==> config.mk <==
export PLATFORM = asap7
export DESIGN_NAME = elevator_call_scheduler
export DESIGN_NICKNAME = d
export VERILOG_FILES = /design/src/rtl/elevator_call_scheduler.sv
export SDC_FILE = /design/constraint.sdc
export NUM_CORES = 1
export LEC_CHECK = 0
export ABC_AREA = 1
export ABC_CLOCK_PERIOD_IN_PS = 380
export BUFFER_PORTS_ARGS = -buffer_cell BUFx2_ASAP7_75t_R
export CORE_MARGIN = 2
export CORE_UTILIZATION = 55
export CORNER = TC
export DETAILED_ROUTE_END_ITERATION = 6
export GPL_ROUTABILITY_DRIVEN = 0
export GPL_TIMING_DRIVEN = 0
export PLACE_DENSITY = 0.79
export SLEW_MARGIN = 15
export SYNTH_ARGS = -nofsm -noshare
export SYNTH_HDL_FRONTEND = slang
export SYNTH_SLANG_ARGS = --single-unit
==> constraint.sdc <==
# times in ps, capacitances in fF
create_clock -name CLK -period 380 [get_ports CLK]
set_input_delay 19 -clock CLK [delete_from_list [all_inputs] [get_ports CLK]]
set_output_delay 19 -clock CLK [all_outputs]
set_load 0.5 [all_outputs]
==> src/rtl/elevator_call_scheduler.sv <==
// elevator_call_scheduler
// SCAN call scheduler for a small elevator. It latches cabin and hall calls and picks a
// travel direction. It drives registered motor and door commands and stops at each
// requested floor. A stalled move sets a sticky fault.
// Optional feature macro: DOOR_HOLD_EN adds the doorHold input, which keeps the door open.
module elevator_call_scheduler #(
    parameter int FLOORS       = 3,
    parameter int DOOR_CYCLES  = 8,
    parameter int MOVE_TIMEOUT = 1024
) (
    input  logic              CLK,
    input  logic              RST,
    input  logic [FLOORS-1:0] inCall,
    input  logic [FLOORS-1:0] outCall,
    input  logic [FLOORS-1:0] loc,
`ifdef DOOR_HOLD_EN
    input  logic              doorHold,
`endif
    output logic [1:0]        motor,
    output logic [FLOORS-1:0] door,
    output logic [FLOORS-1:0] pending,
    output logic [FLOORS-1:0] curFloor,
    output logic              fault
);

    localparam int TW = (DOOR_CYCLES > 2) ? $clog2(DOOR_CYCLES) : 1;
    localparam int CW = (MOVE_TIMEOUT > 2) ? $clog2(MOVE_TIMEOUT) : 1;
    localparam logic [TW-1:0]     TIMER_INIT = TW'(DOOR_CYCLES - 1);
    localparam logic [CW-1:0]     CNT_MAX    = CW'(MOVE_TIMEOUT - 1);
    localparam logic [FLOORS-1:0] BOT        = FLOORS'(1);
    localparam logic [FLOORS-1:0] TOP        = BOT << (FLOORS - 1);

    typedef enum logic [2:0] {
        S_IDLE,
        S_UP,
        S_DOWN,
        S_DOOR,
        S_FAULT
    } state_t;

    state_t            r_state;
    logic              r_dir;        // 1 = up, 0 = down
    logic [FLOORS-1:0] r_pending;
    logic [FLOORS-1:0] r_curFloor;
    logic [TW-1:0]     r_timer;
    logic [CW-1:0]     r_cnt;
    logic [1:0]        r_motor;
    logic [FLOORS-1:0] r_door;
    logic              r_fault;

    state_t            w_next_state;
    logic              w_next_dir;
    logic [TW-1:0]     w_timer_next;
    logic [CW-1:0]     w_cnt_next;
    logic [FLOORS-1:0] w_pend_next;
    logic [FLOORS-1:0] w_cur_next;
    logic [FLOORS-1:0] w_calls;
    logic [FLOORS-1:0] w_below_mask;
    logic [FLOORS-1:0] w_above_mask;
    logic              w_loc_onehot;
    logic              w_new_loc;
    logic              w_above;
    logic              w_below;
    logic              w_ahead;
    logic              w_behind;
    logic              w_hold;

`ifdef DOOR_HOLD_EN
    assign w_hold = doorHold;
`else
    assign w_hold = 1'b0;
`endif

    // Decode floor sensors and split pending calls into above/below the current floor.
    always_comb begin
        w_calls      = inCall | outCall;
        w_loc_onehot = (loc != '0) && ((loc & (loc - BOT)) == '0);
        w_cur_next   = w_loc_onehot ? loc : r_curFloor;
        w_new_loc    = w_loc_onehot && (loc != r_curFloor);
        w_below_mask = r_curFloor - BOT;
        w_above_mask = ~(r_curFloor | w_below_mask);
        w_above      = |(r_pending & w_above_mask);
        w_below      = |(r_pending & w_below_mask);
        w_ahead      = r_dir ? w_above : w_below;
        w_behind     = r_dir ? w_below : w_above;
    end

    // Next-state logic: SCAN direction choice, stop detection, door timer and move timeout.
    always_comb begin
        w_next_state = r_state;
        w_next_dir   = r_dir;
        w_timer_next = r_timer;
        w_cnt_next   = r_cnt;
        case (r_state)
            S_IDLE: begin
                if ((r_pending & r_curFloor) != '0) begin
                    w_next_state = S_DOOR;
                    w_timer_next = TIMER_INIT;
                end else if (w_above && (r_dir || !w_below)) begin
                    w_next_state = S_UP;
                    w_next_dir   = 1'b1;
                    w_cnt_next   = '0;
                end else if (w_below) begin
                    w_next_state = S_DOWN;
                    w_next_dir   = 1'b0;
                    w_cnt_next   = '0;
                end
            end
            S_UP, S_DOWN: begin
                // End floors force a stop so the cabin never overruns the shaft.
                if (w_loc_onehot && (((loc & r_pending) != '0) ||
                        ((r_state == S_UP) && (loc == TOP)) ||
                        ((r_state == S_DOWN) && (loc == BOT)))) begin
                    w_next_state = S_DOOR;
                    w_timer_next = TIMER_INIT;
                end else if (w_new_loc) begin
                    w_cnt_next = '0;
                end else if (r_cnt == CNT_MAX) begin
                    w_next_state = S_FAULT;
                end else begin
                    w_cnt_next = r_cnt + CW'(1);
                end
            end
            S_DOOR: begin
                // A fresh call at this floor is served by keeping the door open longer.
                if (((w_calls & w_cur_next) != '0) || w_hold) begin
                    w_timer_next = TIMER_INIT;
                end else if (r_timer == '0) begin
                    if (w_ahead) begin
                        w_next_state = r_dir ? S_UP : S_DOWN;
                        w_cnt_next   = '0;
                    end else if (w_behind) begin
                        w_next_state = r_dir ? S_DOWN : S_UP;
                        w_next_dir   = ~r_dir;
                        w_cnt_next   = '0;
                    end else begin
                        w_next_state = S_IDLE;
                    end
                end else begin
                    w_timer_next = r_timer - TW'(1);
                end
            end
            S_FAULT: begin
                w_next_state = S_FAULT;
            end
            default: begin
                w_next_state = S_IDLE;
            end
        endcase
        w_pend_next = (r_pending | w_calls) &
                      ~((w_next_state == S_DOOR) ? w_cur_next : '0);
    end

    // State register.
    always_ff @(posedge CLK or posedge RST) begin
        if (RST) begin
            r_state <= S_IDLE;
        end else begin
            r_state <= w_next_state;
        end
    end

    // Call latch, floor tracking, timers and registered Moore outputs.
    always_ff @(posedge CLK or posedge RST) begin
        if (RST) begin
            r_dir      <= 1'b1;
            r_pending  <= '0;
            r_curFloor <= BOT;
            r_timer    <= '0;
            r_cnt      <= '0;
            r_motor    <= 2'b00;
            r_door     <= '0;
            r_fault    <= 1'b0;
        end else begin
            r_dir      <= w_next_dir;
            r_pending  <= w_pend_next;
            r_curFloor <= w_cur_next;
            r_timer    <= w_timer_next;
            r_cnt      <= w_cnt_next;
            r_motor    <= (w_next_state == S_UP)   ? 2'b10 :
                          (w_next_state == S_DOWN) ? 2'b11 : 2'b00;
            r_door     <= (w_next_state == S_DOOR) ? w_cur_next : '0;
            r_fault    <= (w_next_state == S_FAULT);
        end
    end

    assign motor    = r_motor;
    assign door     = r_door;
    assign pending  = r_pending;
    assign curFloor = r_curFloor;
    assign fault    = r_fault;

endmodule

==> results by stage <==
Outcome:
- The flow ran to the end, and the final reports show no timing, DRC or antenna violations.

Worst setup path:
- The critical path endpoint category is a register.
- The worst-path maximum fanout is 5.
- The critical path start-end classification is register to register.
- The arrival time of data at the critical path endpoint is 411 ps.
- The category of the worst setup path launch point is a register.
- The launching instance or port of the critical path is pending[2].
- The reg-to-reg startpoint is pending[2].
- The endpoint required time on the critical path is between 400 and 500 ps.

Final layout:
- The total inserted antenna cells is 0.
- The finished layout holds 411 standard cells, fillers aside.
- In the final design database the tool counted around 370 nets.
- The share of final-layout standard cells stronger than drive strength 1 is between 20% and 30%.
- The filler cell count is just over 300.
- At the end of the flow the core is filled with cells to between 70% and 80%.
- The area growth from synthesis to final layout is 24.1%.

Floorplanning:
- After floorplanning, the core was sized to cover roughly 55 sq um.
- The site row count is 27.
- The die is 11.7 um wide.
- The die covers 136 sq um.
- The die height is roughly 12 um.
- The initial core utilization is approximately three fifths.
- The count of pins on the block boundary is 23.

Drt:
- Dividing the detail-routed wire length by the instance count gives roughly 1.4 um.
- The post-detailed-route via-to-cell ratio is about 5.8.
- The wire length reported by the detailed router is about 570 um.
- The post-route DRC violation count is 0.
- For this block, the initial DRC count from the detailed router was 28.
- Across all layers, the routed design uses roughly 2,400 vias.
- The first detailed-routing pass ran for 4 iterations.
- The total length of routed M3 wires is ~280 um.
- The antenna violation net count after detailed routing is 0.
- The post-route M2 wirelength is between 200 and 250 um.
- In the detailed route, the total length drawn on M4 is roughly 45 um.

Timing:
- Adding up every negative setup slack in the final design gives 0 ps.
- In this run the tightest slew margin relative to its limit is between 70% and 80%.
- The slack of the critical path is around 7.2 ps.
- Setup repair after global routing could not meet its margin everywhere.
- For the final database, setup skew stands at 5.21 ps.
- In the finished design, the share of the clock period the worst path needs comes to between 90% and 100%.
- The actual transition at the worst max-transition pin is a little under 90 ps.
- The count of final hold-check violations is 0.
- The setup violation total in the final timing report is 0.
- Static timing analysis puts the maximum clock frequency at between 2000 and 3000 MHz.
- The max-slew violation total from the final report is 0.
- The minimum hold slack is 7.98 ps.
- The minimum period implied by the final worst setup slack is 373 ps.

Logic synthesis:
- Counting every instance in the synthesized netlist gives between 200 and 300.
- The share of synthesized area occupied by flip-flops and latches is 32.9%.
- The average instance in the mapped netlist occupies approximately 0.12 sq um.
- After synthesis the netlist holds a flip-flop and latch count of 28.
- For this run, the number of Yosys warnings is 1.
- The number of distinct library cell variants in the gate-level netlist after synthesis is 25.
- Summing every instance area after synthesis gives ~32 sq um.

Pwr:
- The total power per unit cell area is 3860 nW/um^2.
- In this run the static leakage power is between 30 and 40 nW.
- The worst-case IR drop observed on VDD is approximately 1400 uV.

Flow run:
- The tool flagged a number of max-cap violations equal to 0.

Global routing:
- The total overflow left after global routing is 0.
- Global routing consumed, over all layers together, under 10% of the routing resources.
- Entering global routing, the biggest net connects 29 pins.
- The wire length of the first global-routing pass is 919 um.
- The via count of the first global-routing pass is between 2,000 and 2,500.

Hold path:
- The worst hold path class is input port to async pin.

Clock network:
- TritonCTS built the clock tree.
- The clock passes through at most 2 buffers.
- The number of sinks driven by the clock tree is 28.
- In this run the number of H-tree levels came out at 1.
- The clock-pin slew on the worst setup and hold paths is around 47 ps.
- Clock tree synthesis selected as its root buffer the cell BUFx2_ASAP7_75t_R.
- The number of buffers created by CTS is 3.
- The latest clock arrival within the worst-skew pair is about 53 ps.

Placement:
- Detailed placement ended at an HPWL of 431 um.
- Including well taps, the total number of placed cells is between 300 and 400.
- Port buffering added 22 buffers.
- Prior to clock tree synthesis, the placed netlist has a worst setup slack of about 0.82 ps.
[per-stage QoR]
step	cell area [sq um]	power [W]
global route	40.1	0.000162
global placement	36.7	0.000106
floorplan	33.5	0.0000982
finish	40.1	0.000155
detailed placement	36.7	0.000106
CTS	38.2	0.000150
[worst paths after layout]
check	to	slack, ps	cells after the start
min in group CLK	curFloor[0]	9	3
max in group asynchronous	r_dir	270	6
setup reg to reg	r_cnt[7]	7	14
setup / recovery	r_cnt[7]	7	14
hold / removal	r_cnt[6]	8	4
hold reg to reg	r_timer[2]	55	1
[metal layers]
layer | global-route usage [%] | share of wire [%]
M2 | 11.3 | 39
M3 | 10.0 | 49
M4 | 1.20 | 7.9
M5 | 1.96 | 4.6
M6 | 0 | 0
M7 | 0 | 0
[synthesized netlist by cell type]
cell type / count / share of area [%]
NAND3x1_ASAP7_75t_R: 3 / 1.5
AOI211x1_ASAP7_75t_R: 3 / 1.6
NAND2x2_ASAP7_75t_R: 13 / 5.9
OR3x1_ASAP7_75t_R: 4 / 1.1
AOI21x1_ASAP7_75t_R: 16 / 5.8
XOR2x2_ASAP7_75t_R: 3 / 1.5
AND5x1_ASAP7_75t_R: 1 / 0.36
AND2x2_ASAP7_75t_R: 11 / 3.0
NAND2x1_ASAP7_75t_R: 42 / 11
AO21x1_ASAP7_75t_R: 6 / 1.6
TIEHIx1_ASAP7_75t_R: 1 / 0.14
NOR2x2_ASAP7_75t_R: 2 / 0.90
NOR2x1_ASAP7_75t_R: 25 / 6.8
BUFx4_ASAP7_75t_R: 1 / 0.32
OA21x2_ASAP7_75t_R: 2 / 0.63
XNOR2x1_ASAP7_75t_R: 1 / 0.54
BUFx6f_ASAP7_75t_R: 2 / 0.90
BUFx2_ASAP7_75t_R: 1 / 0.23
AOI22x1_ASAP7_75t_R: 1 / 0.45
INVx1_ASAP7_75t_R: 59 / 8.0
INVx2_ASAP7_75t_R: 2 / 0.36
DFFASRHQNx1_ASAP7_75t_R: 28 / 33
OR2x2_ASAP7_75t_R: 1 / 0.27
AND3x1_ASAP7_75t_R: 17 / 4.6
OAI21x1_ASAP7_75t_R: 26 / 9.4
[cell type report]
cell class	count	area [sq um]	area share (%)
timing repair buffer	55	4.43	11.1
multi-input combinational	177	18.7	46.5
tap	54	1.57	3.93
inverter	61	2.73	6.80
buffer	4	0.467	1.16
sequential	28	10.6	26.5
clock buffer	4	0.394	0.982
tie	28	1.22	3.05
[power breakdown]
group / leakage, nW / internal (W) / switching (W)
clock: 0.443 / 0.0000170 / 0.0000261
sequential: 4.53 / 0.0000579 / 0.00000176
combinational: 27.8 / 0.0000210 / 0.0000311
total: 32.8 / 0.0000959 / 0.0000589
[sequential cells by signal, summed over array words and instances, names as in the netlist]
name,flops
curFloor,3
fault,1
r_timer,3
r_cnt,10
motor,2
door,3
pending,3
r_state,2
r_dir,1
[worst max-delay path, cell delays in order, from the launching register on]
cell	delay, ps
DFFASRHQNx1_ASAP7_75t_R	83
INVx2_ASAP7_75t_R	15
NAND2x1_ASAP7_75t_R	17
INVx1_ASAP7_75t_R	15
OAI21x1_ASAP7_75t_R	23
NOR2x1_ASAP7_75t_R	19
BUFx3_ASAP7_75t_R	25
AOI21x1_ASAP7_75t_R	20
AOI21x1_ASAP7_75t_R	18
AOI21x1_ASAP7_75t_R	22
NAND2x2_ASAP7_75t_R	15
NOR2x1_ASAP7_75t_R	23
BUFx3_ASAP7_75t_R	29
OAI21x1_ASAP7_75t_R	15
NAND2x2_ASAP7_75t_R	15
[kinds of logic after synthesis]
family / Yosys count / share of synthesized area [%]
simple gates: 119 / 35.7
buf+inv: 65 / 9.79
compound gates: 54 / 19.5
flops: 28 / 32.9
xor+xnor: 4 / 2.03
other cells: 1 / 0.135
[cell usage in the layout, fill, tap and decap left out, drive strengths merged]
cell / Yosys / routed
AND5: 1 / 1
BUF: 4 / 63
OR3: 4 / 4
XNOR2: 1 / 1
AND3: 17 / 17
AO21: 6 / 6
OAI21: 26 / 26
INV: 61 / 61
NOR2: 27 / 27
OA21: 2 / 2
AND2: 11 / 11
OR2: 1 / 1
NAND3: 3 / 3
TIEHI: 1 / 28
AOI21: 16 / 16
AOI22: 1 / 1
DFFASRHQN: 28 / 28
XOR2: 3 / 3
NAND2: 55 / 55
AOI211: 3 / 3
[repair_timing]
item | 4_1_cts | 5_1_grt
gates cloned | 0 | 2
hold endpoints to repair | 4 | 8
endpoints found under the setup margin | 9 | 10
hold buffers | 14 | 2
gates resized for setup | 0 | 8
pin swaps | 0 | 2
setup buffers | 1 | 12
Note: power is estimated with default switching activity, not from simulation.
